## config.mk

```make
export PLATFORM = asap7
export DESIGN_NAME = snoop_bus_ctrl
export DESIGN_NICKNAME = d
export VERILOG_FILES = /design/src/rtl/snoop_bus_pkg.sv /design/src/rtl/rr_arbiter.sv /design/src/rtl/snoop_bus_ctrl.sv
export SDC_FILE = /design/constraint.sdc
export NUM_CORES = 1
export LEC_CHECK = 0
export ABC_AREA = 1
export BUFFER_PORTS_ARGS = -buffer_cell BUFx2_ASAP7_75t_R
export CAP_MARGIN = 10
export CORE_UTILIZATION = 35
export CORNER = TC
export DETAILED_ROUTE_END_ITERATION = 16
export GPL_TIMING_DRIVEN = 1
export PLACE_DENSITY = 0.61
export SYNTH_ARGS = -nofsm -noshare
export SYNTH_HDL_FRONTEND = slang
export SYNTH_HIERARCHICAL = 1
export SYNTH_MINIMUM_KEEP_SIZE = 0
export SYNTH_SLANG_ARGS = --single-unit
export TNS_END_PERCENT = 10
```

## constraint.sdc

```tcl
# times in ps, capacitances in fF
create_clock -name clock -period 690 [get_ports clock]
set_input_delay 138 -clock clock [delete_from_list [all_inputs] [get_ports clock]]
set_output_delay 138 -clock clock [all_outputs]
set_load 2 [all_outputs]
```

## src/rtl/snoop_bus_pkg.sv

```systemverilog
// Shared types and constants for the snooping-bus controller and its arbiter.
package snoop_bus_pkg;

   typedef enum logic [2:0] {
      IDLE, SNOOP, RESP, WB, MEMRD, FILL, DONE
   } state_e;

   typedef enum logic [1:0] {
      CMD_NONE   = 2'b00,
      CMD_RDMISS = 2'b01,
      CMD_WRMISS = 2'b10,
      CMD_INV    = 2'b11
   } cmd_e;

   // Port-index width sized for the largest supported fabric, so one package serves every N_PROC.
   localparam int MAX_PROC = 8;
   localparam int IDX_W    = $clog2(MAX_PROC);

endpackage

```

## src/rtl/rr_arbiter.sv

```systemverilog
// Combinational round-robin picker: first requester found scanning upward from last+1 modulo N.
module rr_arbiter
   import snoop_bus_pkg::*;
#(
   parameter int N = 3
) (
   input  logic [N-1:0]     req_i,
   input  logic [IDX_W-1:0] last_i,
   output logic [N-1:0]     gnt_o,
   output logic [IDX_W-1:0] idx_o
);

   logic found;

   always_comb begin
      // NOTE: every output gets a default before the loop so no path leaves a value held (no latch).
      gnt_o = '0;
      idx_o = '0;
      found = 1'b0;
      for (int k = 1; k <= N; k++) begin
         for (int i = 0; i < N; i++) begin
            if (!found && req_i[i] && ((int'(last_i) + k) % N == i)) begin
               gnt_o[i] = 1'b1;
               idx_o    = IDX_W'(i);
               found    = 1'b1;
            end
         end
      end
   end

endmodule

```

## src/rtl/snoop_bus_ctrl.sv

```systemverilog
// N-port MSI snooping-bus controller: round-robin grant, one snoop phase,
// cache-to-cache supply with memory write-back, or memory fill.
module snoop_bus_ctrl
   import snoop_bus_pkg::*;
#(
   parameter int N_PROC = 3,
   parameter int TAG_W  = 12,
   parameter int DATA_W = 16
) (
   input  logic                     clock,
   input  logic                     reset,
   input  logic [N_PROC-1:0]        req,
   input  logic [2*N_PROC-1:0]      req_cmd,
   input  logic [TAG_W*N_PROC-1:0]  req_tag,
   output logic [N_PROC-1:0]        grant,
   output logic                     bus_valid,
   output logic [1:0]               bus_cmd,
   output logic [TAG_W-1:0]         bus_tag,
   input  logic [N_PROC-1:0]        snoop_shared,
   input  logic [N_PROC-1:0]        snoop_supply,
   input  logic [DATA_W*N_PROC-1:0] snoop_data,
   output logic                     mem_rd,
   output logic                     mem_wr,
   output logic [TAG_W-1:0]         mem_tag,
   output logic [DATA_W-1:0]        mem_wdata,
   input  logic [DATA_W-1:0]        mem_rdata,
   input  logic                     mem_ack,
   output logic                     fill_valid,
   output logic [DATA_W-1:0]        fill_data,
   output logic                     fill_shared,
   output logic [N_PROC-1:0]        done
);

   state_e              state_q;
   logic [IDX_W-1:0]    last_q, idx_q;
   logic [N_PROC-1:0]   grant_q, done_q;
   cmd_e                cmd_q;
   logic [TAG_W-1:0]    tag_q, bus_tag_q, mem_tag_q;
   logic [1:0]          bus_cmd_q;
   logic                bus_valid_q, mem_rd_q, mem_wr_q, fill_valid_q, fill_shared_q, shared_q;
   logic [DATA_W-1:0]   mem_wdata_q, fill_data_q;

   logic [N_PROC-1:0]   req_valid_d, arb_gnt, shared_m, supply_m;
   logic [IDX_W-1:0]    arb_idx;
   cmd_e                win_cmd_d;
   logic [TAG_W-1:0]    win_tag_d;
   logic [DATA_W-1:0]   supply_data_d;

   rr_arbiter #(.N(N_PROC)) u_arb (
      .req_i  (req_valid_d),
      .last_i (last_q),
      .gnt_o  (arb_gnt),
      .idx_o  (arb_idx)
   );

   // The granted port never snoops its own transaction.
   assign shared_m = snoop_shared & ~grant_q;
   assign supply_m = snoop_supply & ~grant_q;

   always_comb begin
      req_valid_d   = '0;
      win_cmd_d     = CMD_NONE;
      win_tag_d     = '0;
      supply_data_d = '0;
      for (int i = 0; i < N_PROC; i++) begin
         req_valid_d[i] = req[i] && (req_cmd[2*i +: 2] != CMD_NONE);
         if (arb_gnt[i]) begin
            win_cmd_d = cmd_e'(req_cmd[2*i +: 2]);
            win_tag_d = req_tag[TAG_W*i +: TAG_W];
         end
      end
      for (int i = N_PROC - 1; i >= 0; i--) begin
         if (supply_m[i]) supply_data_d = snoop_data[DATA_W*i +: DATA_W];
      end
   end

   always_ff @(posedge clock) begin
      // NOTE: non-blocking assignments so every register samples pre-edge values, whatever the order below.
      if (reset) begin
         state_q       <= IDLE;
         last_q        <= IDX_W'(N_PROC - 1);
         idx_q         <= '0;
         grant_q       <= '0;
         cmd_q         <= CMD_NONE;
         tag_q         <= '0;
         shared_q      <= 1'b0;
         bus_valid_q   <= 1'b0;
         bus_cmd_q     <= '0;
         bus_tag_q     <= '0;
         mem_rd_q      <= 1'b0;
         mem_wr_q      <= 1'b0;
         mem_tag_q     <= '0;
         mem_wdata_q   <= '0;
         fill_valid_q  <= 1'b0;
         fill_data_q   <= '0;
         fill_shared_q <= 1'b0;
         done_q        <= '0;
      end else begin
         case (state_q)
            IDLE: if (|req_valid_d) begin
               grant_q     <= arb_gnt;
               idx_q       <= arb_idx;
               cmd_q       <= win_cmd_d;
               tag_q       <= win_tag_d;
               bus_valid_q <= 1'b1;
               bus_cmd_q   <= win_cmd_d;
               bus_tag_q   <= win_tag_d;
               state_q     <= SNOOP;
            end
            SNOOP: begin
               bus_valid_q <= 1'b0;
               bus_cmd_q   <= '0;
               bus_tag_q   <= '0;
               state_q     <= RESP;
            end
            RESP: begin
               shared_q <= |(shared_m | supply_m);
               if (cmd_q == CMD_INV) begin
                  done_q  <= grant_q;
                  state_q <= DONE;
               end else if (|supply_m) begin
                  mem_wr_q    <= 1'b1;
                  mem_tag_q   <= tag_q;
                  mem_wdata_q <= supply_data_d;
                  state_q     <= WB;
               end else begin
                  mem_rd_q  <= 1'b1;
                  mem_tag_q <= tag_q;
                  state_q   <= MEMRD;
               end
            end
            WB: if (mem_ack) begin
               mem_wr_q      <= 1'b0;
               mem_tag_q     <= '0;
               mem_wdata_q   <= '0;
               fill_valid_q  <= 1'b1;
               fill_data_q   <= mem_wdata_q;
               fill_shared_q <= (cmd_q == CMD_RDMISS) && shared_q;
               state_q       <= FILL;
            end
            MEMRD: if (mem_ack) begin
               mem_rd_q      <= 1'b0;
               mem_tag_q     <= '0;
               fill_valid_q  <= 1'b1;
               fill_data_q   <= mem_rdata;
               fill_shared_q <= (cmd_q == CMD_RDMISS) && shared_q;
               state_q       <= FILL;
            end
            FILL: begin
               fill_valid_q  <= 1'b0;
               fill_data_q   <= '0;
               fill_shared_q <= 1'b0;
               done_q        <= grant_q;
               state_q       <= DONE;
            end
            DONE: begin
               done_q  <= '0;
               grant_q <= '0;
               last_q  <= idx_q;
               state_q <= IDLE;
            end
            default: state_q <= IDLE;
         endcase
      end
   end

   assign grant       = grant_q;
   assign bus_valid   = bus_valid_q;
   assign bus_cmd     = bus_cmd_q;
   assign bus_tag     = bus_tag_q;
   assign mem_rd      = mem_rd_q;
   assign mem_wr      = mem_wr_q;
   assign mem_tag     = mem_tag_q;
   assign mem_wdata   = mem_wdata_q;
   assign fill_valid  = fill_valid_q;
   assign fill_data   = fill_data_q;
   assign fill_shared = fill_shared_q;
   assign done        = done_q;

endmodule
```

# Yosys cells after proc, flatten, opt, wreduce, memory -nomap -nowiden
# Cells that the tools add are included.
# op_classes
n_addsub	3
div_mod_pow	3
eq_ne	22
muxes	69
n_bitwise	4
reduce_logical	58
# ops
cell	n
$mux 16	8
$eq 32x2->1 const B	3
$eq 32x3->1 const B	3
$logic_not 32->1	3
$mod 32x3->32 const B	3
$mux 12	6
$pmux 12 s2	2
$pmux 16 s3	1
$pmux 16 s2	1
$mux 1	25
$mux 2	11
$logic_and 1x1->1	21
$mux 3	6
$reduce_bool 2->1	9
$pmux 3 s5	1
$ne 2x2->1 const B	7
$reduce_and 2->1	6
$pmux 1 s2	5
$eq 3x3->1 const B	3
$pmux 3 s3	1
$reduce_or 3->1	3
$add 3x2->4 const B	2
$logic_not 1->1	8
$reduce_and 4->1	2
15 further kinds	19
# word_totals
register_bits	93
word_cells	177

# Depth between registers and ports, before layout
# Gate-level depths: netlist of the first run.
# logic_depth
ltp_word	40
depth_mapped	16

# Modules after synthesis
# The synthesis of the first run kept the hierarchy.
# modules_own_cells
module	n_inst	cells_each	area_each_um2	seq_area_each_um2
snoop_bus_ctrl	1	745	90.221	27.119
rr_arbiter	1	37	3.718	0.000

# Worst setup path after synthesis of the first run
# Ideal clock, no wire load.
# synth_path
path_kind	input port to flip-flop
from	input port req_cmd[4]
to	register cmd_q[1]
setup_time_ps	21.5
arrival_ps	416.1
t_required_ps	668.5
path_slack_ps	252.4
stages	13
path_buffers	2
cell_sequence	OA21x2 INVx1 NOR2x1 INVx1 OA21x2 NAND2x1 BUFx2 INVx1 BUFx2 NOR2x1 AOI21x1 NAND3x1 AOI21x1
# synth_between
elab_chain_len	30
elab_cells_between_ends	40
# synth_rtl
element	line_no	text
start, declared	snoop_bus_ctrl.sv:13	input logic [2*N_PROC-1:0] req_cmd,
$reduce_bool 2->1 (*)	snoop_bus_ctrl.sv:66	req_valid_d[i] = req[i] && (req_cmd[2*i +: 2] != CMD_NONE);
$logic_and 1x1->1 (*)	snoop_bus_ctrl.sv:66	
$logic_and 1x1->1 (2 in a row)	rr_arbiter.sv:22	if (!found && req_i[i] && ((int'(last_i) + k) % N == i)) begin
$mux 1	rr_arbiter.sv:22	
$logic_not 1->1	rr_arbiter.sv:22	
$logic_and 1x1->1 (2 in a row)	rr_arbiter.sv:22	
$mux 1	rr_arbiter.sv:22	
$logic_not 1->1	rr_arbiter.sv:22	
[11 not listed]	-	
$logic_not 1->1	rr_arbiter.sv:22	
$logic_and 1x1->1 (2 in a row)	rr_arbiter.sv:22	
$mux 1	rr_arbiter.sv:22	
$logic_not 1->1	rr_arbiter.sv:22	
$logic_and 1x1->1 (2 in a row)	rr_arbiter.sv:22	
$mux 1 (*)	rr_arbiter.sv:22	
named net arb_gnt[2]	snoop_bus_ctrl.sv:43	logic [N_PROC-1:0] req_valid_d, arb_gnt, shared_m, supply_m;
$mux 2 (*)	snoop_bus_ctrl.sv:67	if (arb_gnt[i]) begin
end signal, assigned	snoop_bus_ctrl.sv:103	cmd_q <= win_cmd_d;
end, declared	snoop_bus_ctrl.sv:37	cmd_e cmd_q;
# Mark *: on every way through the listed nets, which the timed path passes. The rest lies on a longest branch.
# A chain may end at the register's enable or synchronous reset.

# Final worst setup path of the first run
# layout_path
from	register last_q[2]
to	register bus_tag_q[7], in the netlist bus_tag[7]
# layout_between
elab_chain_len	40
elab_cells_between_ends	61
# layout_rtl
element	line_no	text
start, declared	snoop_bus_ctrl.sv:35	logic [IDX_W-1:0] last_q, idx_q;
start signal, assigned	snoop_bus_ctrl.sv:81	last_q <= IDX_W'(N_PROC - 1);
start signal, assigned	snoop_bus_ctrl.sv:159	last_q <= idx_q;
$add 3x1->4	rr_arbiter.sv:22	
$mod 32x3->32	rr_arbiter.sv:22	
$logic_not 32->1	rr_arbiter.sv:22	
$logic_and 1x1->1	rr_arbiter.sv:22	
$mux 1	rr_arbiter.sv:22	
$logic_not 1->1	rr_arbiter.sv:22	
$logic_and 1x1->1 (2 in a row)	rr_arbiter.sv:22	
$mux 1	rr_arbiter.sv:22	
[23 not listed]	-	
$mux 1	rr_arbiter.sv:22	
$logic_not 1->1	rr_arbiter.sv:22	
$logic_and 1x1->1 (2 in a row)	rr_arbiter.sv:22	
$mux 1 (*)	rr_arbiter.sv:22	
named net arb_gnt[2]	snoop_bus_ctrl.sv:43	
$mux 12 (*)	snoop_bus_ctrl.sv:67	
$mux 12 (*)	snoop_bus_ctrl.sv:100	IDLE: if (|req_valid_d) begin
$pmux 12 s2 (*)	snoop_bus_ctrl.sv:99	case (state_q)
end signal, assigned	snoop_bus_ctrl.sv:107	bus_tag_q <= win_tag_d;
end, declared	snoop_bus_ctrl.sv:38	logic [TAG_W-1:0] tag_q, bus_tag_q, mem_tag_q;
# Mark *: on every way through the listed nets, which the timed path passes. The rest lies on a longest branch. The select of a mux whose other input is x is not followed.

==> results by stage, run 1 <==
Flow run:
- The max-cap violation count is 0.

Floorplan:
- During I/O placement, the number of pins put on the boundary was 187.
- Row generation in the floorplan step produced 60 rows.
- The die outline width is about 18 um.
- In this run the vertical extent of the chip is 18.4 um.
- The floorplan step defined a core boundary enclosing between 200 and 300 um^2.
- The floorplan step defined a die boundary enclosing roughly 340 um^2.
- For this configuration, the core starts out at a cell density of a little over a third.

Timing:
- Setup repair after global routing left no endpoint under its margin.
- In the post-route analysis, the smallest setup slack over all paths is about 210 ps.
- The actual slew at the worst max-slew pin is about 210 ps.
- The maximum clock rate is 2.09 GHz.
- The final-report hold violation count was 0.
- The worst clock skew on the final layout is 4.87 ps.
- The final setup violation count is 0.
- Counting I/O delays and the setup requirement, the final critical path takes 479 ps.
- The relative slew slack is a little over a third.
- The sum of negative setup slack is 0 ps.
- The fraction of the cycle the final worst path needs is 69.4%.
- The count of pins over their slew limit is 0.

Clock network:
- The number of buffers inserted to repair setup after CTS is 0.
- The clock transition at the registers of the reported paths is ~27 ps.
- The clock tree synthesis step divided the H-tree into 3 levels.
- Hold repair after CTS inserted 0 buffers.
- The number of buffers on the longest clock path is 2.
- The root buffer selected by CTS is BUFx4.
- The later-pin clock latency in the skew report is about 67 ps.
- For this design, the sink count on the clock tree is between 90 and 100.
- The number of instances resized during post-cts repair is 0.
- The total clock buffers created by CTS is 9.
- The TritonCTS clock tree is built.

Power:
- Sequential cells account for about a third of the total power.
- The leakage power is 93.3 nW.
- The relative contribution of the clock network to total power is a little under a fifth.
- Combinational logic is responsible for approximately 48% of the overall power.
- Dividing total power by cell area gives a power density of 6450 nW/um^2.
- The maximum resistive drop on vdd is 2.26 mV.
- The switching part of the total power is 44.3%.
- The internal power of the cells totals about 390 uW.
- The analysis attributes to net switching a power of ~310 uW.

Worst setup path:
- The worst-case reg-to-reg path depth is 13.
- In this run the worst path has a maximum fanout of 16.
- The worst-case register-to-register setup slack is 211 ps.
- In this run the critical register-to-register path is captured at bus_tag[7].
- The worst register-to-register path begins at last_q[2].
- The worst path required time is roughly 740 ps.
- On the critical path the largest part of the delay comes from buffers and inverters.
- For the worst setup path, the data arrival time is approximately 530 ps.
- Walking the worst path, the cells encountered are INVx1 > INVx1 > NAND3x1 > OAI21x1 > NAND2x1 > OA21x2 > NAND2x1 > BUFx3 > INVx1 > NOR2x1 > AOI21x1 > NAND3x1 > AOI21x1.
- The launch point of the worst path is last_q[2].
- The largest single stage delay on the critical path is ~95 ps.
- The cell count along the critical path is 13.
- The number of buffers and inverters on the critical path is 4.
- The worst setup path is launched from a flop.
- The cell that appears most often on the critical path is INVx1.
- The slowest library cell on the worst path is INVx1.
- The critical path in this run is classified as reg -> reg.
- STA classifies the critical path endpoint as a flop.
- In this run the worst setup path terminates at bus_tag[7].

Layout:
- Leaving out fill and tap cells, the most frequent cell in the layout is BUFx2.
- The share of final-layout standard cells stronger than drive strength 1 is about 30%.
- The growth of design area from synthesis to finish is 16.5%.
- Leaving out fill and tap cells, the most frequent cells in the layout are 187 x BUFx2, 149 x INVx1, 135 x AOI21x1.
- The number of non-filler instances in the completed layout is between 1000 and 1500.
- The filler cells instantiated in the layout total 1384.
- After routing the design area is roughly 110 um^2.
- The final layout contains 1048 nets.
- The number of inserted diodes is 0.

Drt:
- For this run, the detailed router's first-pass iteration total came to 4.
- The count of unresolved DRC violations after routing is 0.
- The number of DRC violations after detailed-routing iteration 0 is 79.
- The aggregate routed wire length is about 2100 um.
- After detailed routing, the average wire length per cell comes to 2.01 um.
- The antenna violation net count after detailed routing is 0.
- The number of vias after detailed routing is approximately 7000.
- The per-cell via count in the routed design is 6.47.

Status:
- The run finished with clean final reports.

Place:
- After detailed placement, the total cell area comes to between 100 and 150 um^2.
- After legalization and detailed placement, the total HPWL measured around 1700 um.
- Before CTS, the worst setup slack after placement is around 180 ps.
- The congestion estimate from routability-driven global placement came to approximately 0.55.
- Counting tap cells, the placed design contains a total of 1039 instances.
- Input and output buffers added on the ports amount to between 150 and 200.

GRT:
- The first-pass GRT wire length is 3320 um.
- Entering global routing, the biggest net connects 47 pins.
- The number of global-route vias before repair came to between 6000 and 7000.
- For this run, the total global-route usage over all layers was measured as under 10%.
- The total global routing overflow is 0.

Synthesis:
- A synthesized cell averages ~0.12 um^2.
- The synthesized net count is 900.
- The synthesized netlist occupies a cell area of approximately 94 um^2.
- The share of the Yosys chip area taken by registers is 28.9%.
- For this run, the number of Yosys warnings is 33.
- In the synthesized netlist, the number of instances is 782.
- In the synthesized netlist the dominant register cell turns out to be DFFHQNx1.
- The count of unique library cells instantiated by Yosys is 36.
- Of all flip-flops after synthesis, the portion carrying an async set or reset was 0%.
- Synthesis inferred 93 register bits.

Min path:
- The tightest min-delay check is of the reg -> reg type.
==> Yosys cell counts (13+ instances only) <==
cell type  number  share of area [%]
OR3x1          15                1.4
OAI22x1        17                2.6
AO21x1         28                2.6
NAND3x1        64                 11
NOR2x1         60                5.6
BUFx2          40                3.1
OA21x2         20                2.2
OAI21x1        48                6.0
INVx1         149                6.9
DFFHQNx1       93                 29
AOI21x1       135                 17
NAND2x1        45                4.2
AND2x2         13                1.2
==> worst reg2reg max path, stage delays in order (launching register included) <==
cell	delay, ps
DFFHQNx1	61
INVx1	31
INVx1	24
NAND3x1	20
OAI21x1	34
NAND2x1	29
OA21x2	28
NAND2x1	9
BUFx3	38
INVx1	96
NOR2x1	37
AOI21x1	23
NAND3x1	17
AOI21x1	16
==> kinds of logic after synthesis <==
logic type / Yosys count / share of synthesized area (%)
AO/OA/AOI/OAI: 252 / 30.9
XOR/XNOR: 2 / 0.357
buffers and inverters: 213 / 12.7
flip-flops: 93 / 28.9
other: 1 / 0.0466
AND/OR/NAND/NOR: 221 / 27.1
==> routing by layer <==
layer  track usage (%)  routed length [um]  vias up
M2                18.4                 907     3567
M3                13.0                 897      326
M5                4.13                 176        0
M7                   0                   0        -
M4                2.08                 138      146
M6                   0                   0        0
M1                   -                   -     2790
==> worst min path at each step <==
stage | depth (start not counted) | slack (ps) | to | start
after floorplan | 1 | 49 | last_q[1] | idx_q[1]
after global placement | 1 | 52 | last_q[1] | idx_q[1]
after detailed placement | 1 | 51 | last_q[1] | idx_q[1]
after CTS | 1 | 51 | last_q[1] | idx_q[1]
after global routing | 1 | 52 | last_q[1] | idx_q[1]
final | 1 | 51 | last_q[1] | idx_q[1]
==> cell type report <==
cell class	count	area, um^2	area share [%]
clock buffers	15	2.58	2.36
clock inverters	1	0.117	0.107
inverters	156	7.01	6.41
multi-input cells	475	54.8	50.1
flip-flops and latches	93	27.1	24.8
well taps	120	3.50	3.20
tie cells	1	0.0437	0.0400
repair buffers	194	14.3	13.0
==> through the flow <==
stage          utilization, %  hold slack [ps]  power [mW]
3_5_place_dp             40.4             51.1       0.583
5_1_grt                  41.4             52.3       0.732
2_1_floorplan               -             49.5       0.542
6_report                 41.4             51.0       0.706
4_1_cts                  41.4             51.1       0.712
3_3_place_gp             40.4             51.9       0.582
==> state kept, by name, summed over array words and instances (netlist names), 2 cells and up <==
| register | cells |
|---|---|
| grant | 3 |
| mem_tag | 12 |
| bus_cmd | 2 |
| cmd_q | 2 |
| state_q | 3 |
| fill_data | 16 |
| tag_q | 12 |
| done | 3 |
| last_q | 3 |
| mem_wdata | 16 |
| idx_q | 3 |
| bus_tag | 12 |
==> power groups by stage <==
| stage | logic [mW] | clock network (mW) | registers (mW) |
|---|---|---|---|
| CTS | 0.345 | 0.136 | 0.231 |
| floorplan | 0.311 | 0 | 0.232 |
| global route | 0.360 | 0.140 | 0.232 |
| detailed placement | 0.345 | 0 | 0.238 |
| global placement | 0.344 | 0 | 0.238 |
| finish | 0.342 | 0.134 | 0.230 |
No activity file was read; power rests on OpenSTA's default activity.
==> run 2: changes to the inputs <==
PLACE_DENSITY = 0.63   (was 0.61)
clock period = 420 ps   (was 690 ps; I/O delays follow)
==> run 2 against run 1 <==
Worst setup slack got worse by 180 ps. Highest routed layer unchanged. Clock power rose by 41%. Cell count rose by 1.1%.
==> results by stage, run 2 (synthesis gave the netlist of run 1 again) <==
Status:
- The flow ran to the end, and the final reports show no timing, DRC or antenna violations.

Timing:
- The post-layout worst setup margin is approximately 30 ps.
- Setup repair after global routing left no endpoint under its margin.
- The actual slew at the worst max-slew pin is roughly 210 ps.
- The final-report hold violation count is 0.
- Static timing analysis puts the maximum clock frequency at between 2 and 3 GHz.
- The worst clock skew on the final layout is roughly 5.5 ps.
- In the finished design, the share of the clock period the worst path needs comes to slightly above 90%.
- The final setup violation count is 0.
- The relative slew slack is 33.7%.
- For the final routed database, the setup TNS stands at 0 ps.
- The count of pins over their slew limit is 0.
- The clock period could shrink to just under 400 ps.

Clock network:
- The TritonCTS clock tree is built.
- The number of gates resized after CTS was 0.
- The total clock buffers created by CTS is 9.
- For the worst-skew pair, the clock arrives at the later sink with an insertion delay of 67 ps.
- The number of buffers inserted to repair setup after CTS is 0.
- The count of H-tree levels built during CTS is 3.
- The count of clock tree sinks is a little over 90.
- In this run the clock root is driven by a BUFx4.
- The number of buffers on the longest clock path is 2.
- Buffers inserted to repair hold after CTS numbered 0.
- The clock transition at the registers of the reported paths is 30 ps.

Drt:
- In this run, the number of DRC markers left after iteration 0 of detailed routing was ~110.
- The count of nets left with antenna violations once routing finished came out at 0.
- For this run, design rule violations remaining after detail routing come to 0.
- The routed design has ~2100 um of wire.
- The detailed-router iteration count before antenna repair is 4.
- The wire length per cell is around 2.0 um.
- The final route contains about 6900 vias.
- The per-cell via count in the routed design is around 6.4.

Power:
- In this run, flip-flops and latches consume around a third of the power.
- Of the total power, the share spent switching nets is between 40% and 50%.
- The switching power is just over 500 uW.
- The power density relative to cell area is 10400 nW/um^2.
- In this run, the combinational gates consume between 50% and 60% of the power.
- The maximum resistive drop on vdd is 4.42 mV.
- The relative contribution of the clock network to total power is approximately 17%.
- The internal portion of the total power is between 600 and 700 uW.
- In this run the static leakage power is around 95 nW.

Floorplan:
- The top-level port count is between 150 and 200.
- The die covers 338 um^2.
- The standard cell core area is around 260 um^2.
- The vertical die dimension is 18.4 um.
- The floorplan has 60 rows.
- The starting utilization of the core area is 35.6%.
- The die outline width is roughly 18 um.

Worst setup path:
- The endpoint of the worst-slack reg-to-reg timing path is bus_tag[4].
- The critical path goes through INVx1 > INVx1 > NAND3x1 > OAI21x1 > NAND2x1 > OAI21x1 > AOI211x1 > INVx1 > OR3x1 > AOI21x1 > NAND3x1 > AOI21x1.
- The worst setup path is captured at a flop.
- The maximum net fanout on the critical path is 15.
- Among all stages on the critical path, the largest delay is contributed by DFFHQNx1.
- The worst setup path is launched from a flop.
- On the critical path the largest part of the delay comes from simple AND/OR/NAND/NOR gates.
- The worst path required time is between 400 and 500 ps.
- The worst-case reg-to-reg path depth is 12.
- The critical path is of the reg -> reg type.
- The number of buffers and inverters on the critical path is 3.
- The launch instance of the worst register-to-register path is last_q[2].
- In this design, the stage delay of the slowest critical-path cell is 61 ps.
- Data arrives at the worst endpoint at 441 ps.
- The cell repeated most along the worst path is INVx1.
- The worst register-to-register path has a setup slack of 30 ps.

Layout:
- In the layout the commonest cells are 185 x BUFx2, 149 x INVx1, 135 x AOI21x1.
- The number of inserted diodes is 0.
- The most common cell after layout, fill and taps aside is BUFx2.
- The final layout contains 1061 nets.
- The growth of design area from synthesis to finish is 17.4%.
- Once layout is complete, the cells apart from fillers number around 1100.
- The share of final-layout standard cells stronger than drive strength 1 is a little under a third.

Place:
- The routability-driven placement congestion ratio is between 0.5 and 0.6.
- The instance count after placement with tap cells included is ~1100.
- Summed over all nets, the half-perimeter wirelength after detailed placement is ~1700 um.
- The total of buffers placed on input and output ports is between 150 and 200.
- The post-placement setup slack is approximately 36 ps.

GRT:
- The number of global-route vias before repair is between 6000 and 7000.
- The total global routing overflow is 0.
- The overall global routing resource usage is just under 8%.
- The first global-routing pass estimated approximately 3400 um of wire.
- Entering global routing, the biggest net connects 47 pins.

Min path:
- The startpoint identified for the worst hold timing path is reset.
- The number of cells on the worst hold path is 2.
- The worst hold endpoint is tag_q[1].
- The worst hold path belongs to the class in -> reg.

Flow run:
- The max-cap violation count is 0.
[run 2: cell types whose count changed in the layout (fill, tap and decap cells not counted), sizes merged]
cell	previous run	this run
INV	157	159
BUF	209	219
[run 2: how the worst max path moves through the flow]
stage,start,end,slack (ps),cells after the start
6_report,last_q[2],bus_tag[4],30,12
5_1_grt,last_q[2],tag_q[4],17,12
4_1_cts,last_q[2],bus_tag[4],32,12
3_5_place_dp,last_q[2],tag_q[3],36,12
3_3_place_gp,last_q[2],tag_q[3],43,12
2_1_floorplan,last_q[2],cmd_q[1],13,14
[run 2: worst register-to-register path, stage by stage, from the launching register on]
cell	delay [ps]
DFFHQNx1	61
INVx1	30
INVx1	24
NAND3x1	20
OAI21x1	34
NAND2x1	29
OAI21x1	16
AOI211x1	16
INVx1	48
OR3x1	49
AOI21x1	16
NAND3x1	16
AOI21x1	16
[run 2: metal layers]
layer	routed length [um]	up-vias	share of wire (%)	track usage, %
M1	-	2815	-	-
M2	891	3518	42	18.8
M3	893	375	42	13.2
M4	150	143	7.1	2.09
M5	173	0	8.2	4.02
M6	0	0	0	0
M7	0	-	0	0
[run 2: cell type report]
type                    count  area (um^2)
clock buffers              12         1.91
clock inverters             3        0.262
fillers                  1402          154
inverters                 156         7.01
multi-input cells         475         54.8
flip-flops and latches     93         27.1
well taps                 120         3.50
tie cells                   1       0.0437
repair buffers            207         15.6
[run 2: stage by stage]
| stage | utilization, % | hold slack (ps) | power, mW | instance area (um^2) |
|---|---|---|---|---|
| 2_1_floorplan | - | 49.5 | 0.891 | 93.9 |
| 3_3_place_gp | 40.9 | 52.6 | 0.974 | 108 |
| 3_5_place_dp | 40.9 | 53.0 | 0.975 | 108 |
| 4_1_cts | 41.8 | 39.7 | 1.16 | 110 |
| 5_1_grt | 41.8 | 39.2 | 1.19 | 110 |
| 6_report | 41.8 | 42.6 | 1.15 | 110 |
[run 2: power groups by stage]
stage	sequential [mW]	combinational [mW]	clock, mW
6_report	0.378	0.579	0.189
5_1_grt	0.381	0.612	0.199
4_1_cts	0.378	0.585	0.192
3_5_place_dp	0.391	0.584	0
3_3_place_gp	0.391	0.582	0
2_1_floorplan	0.381	0.510	0
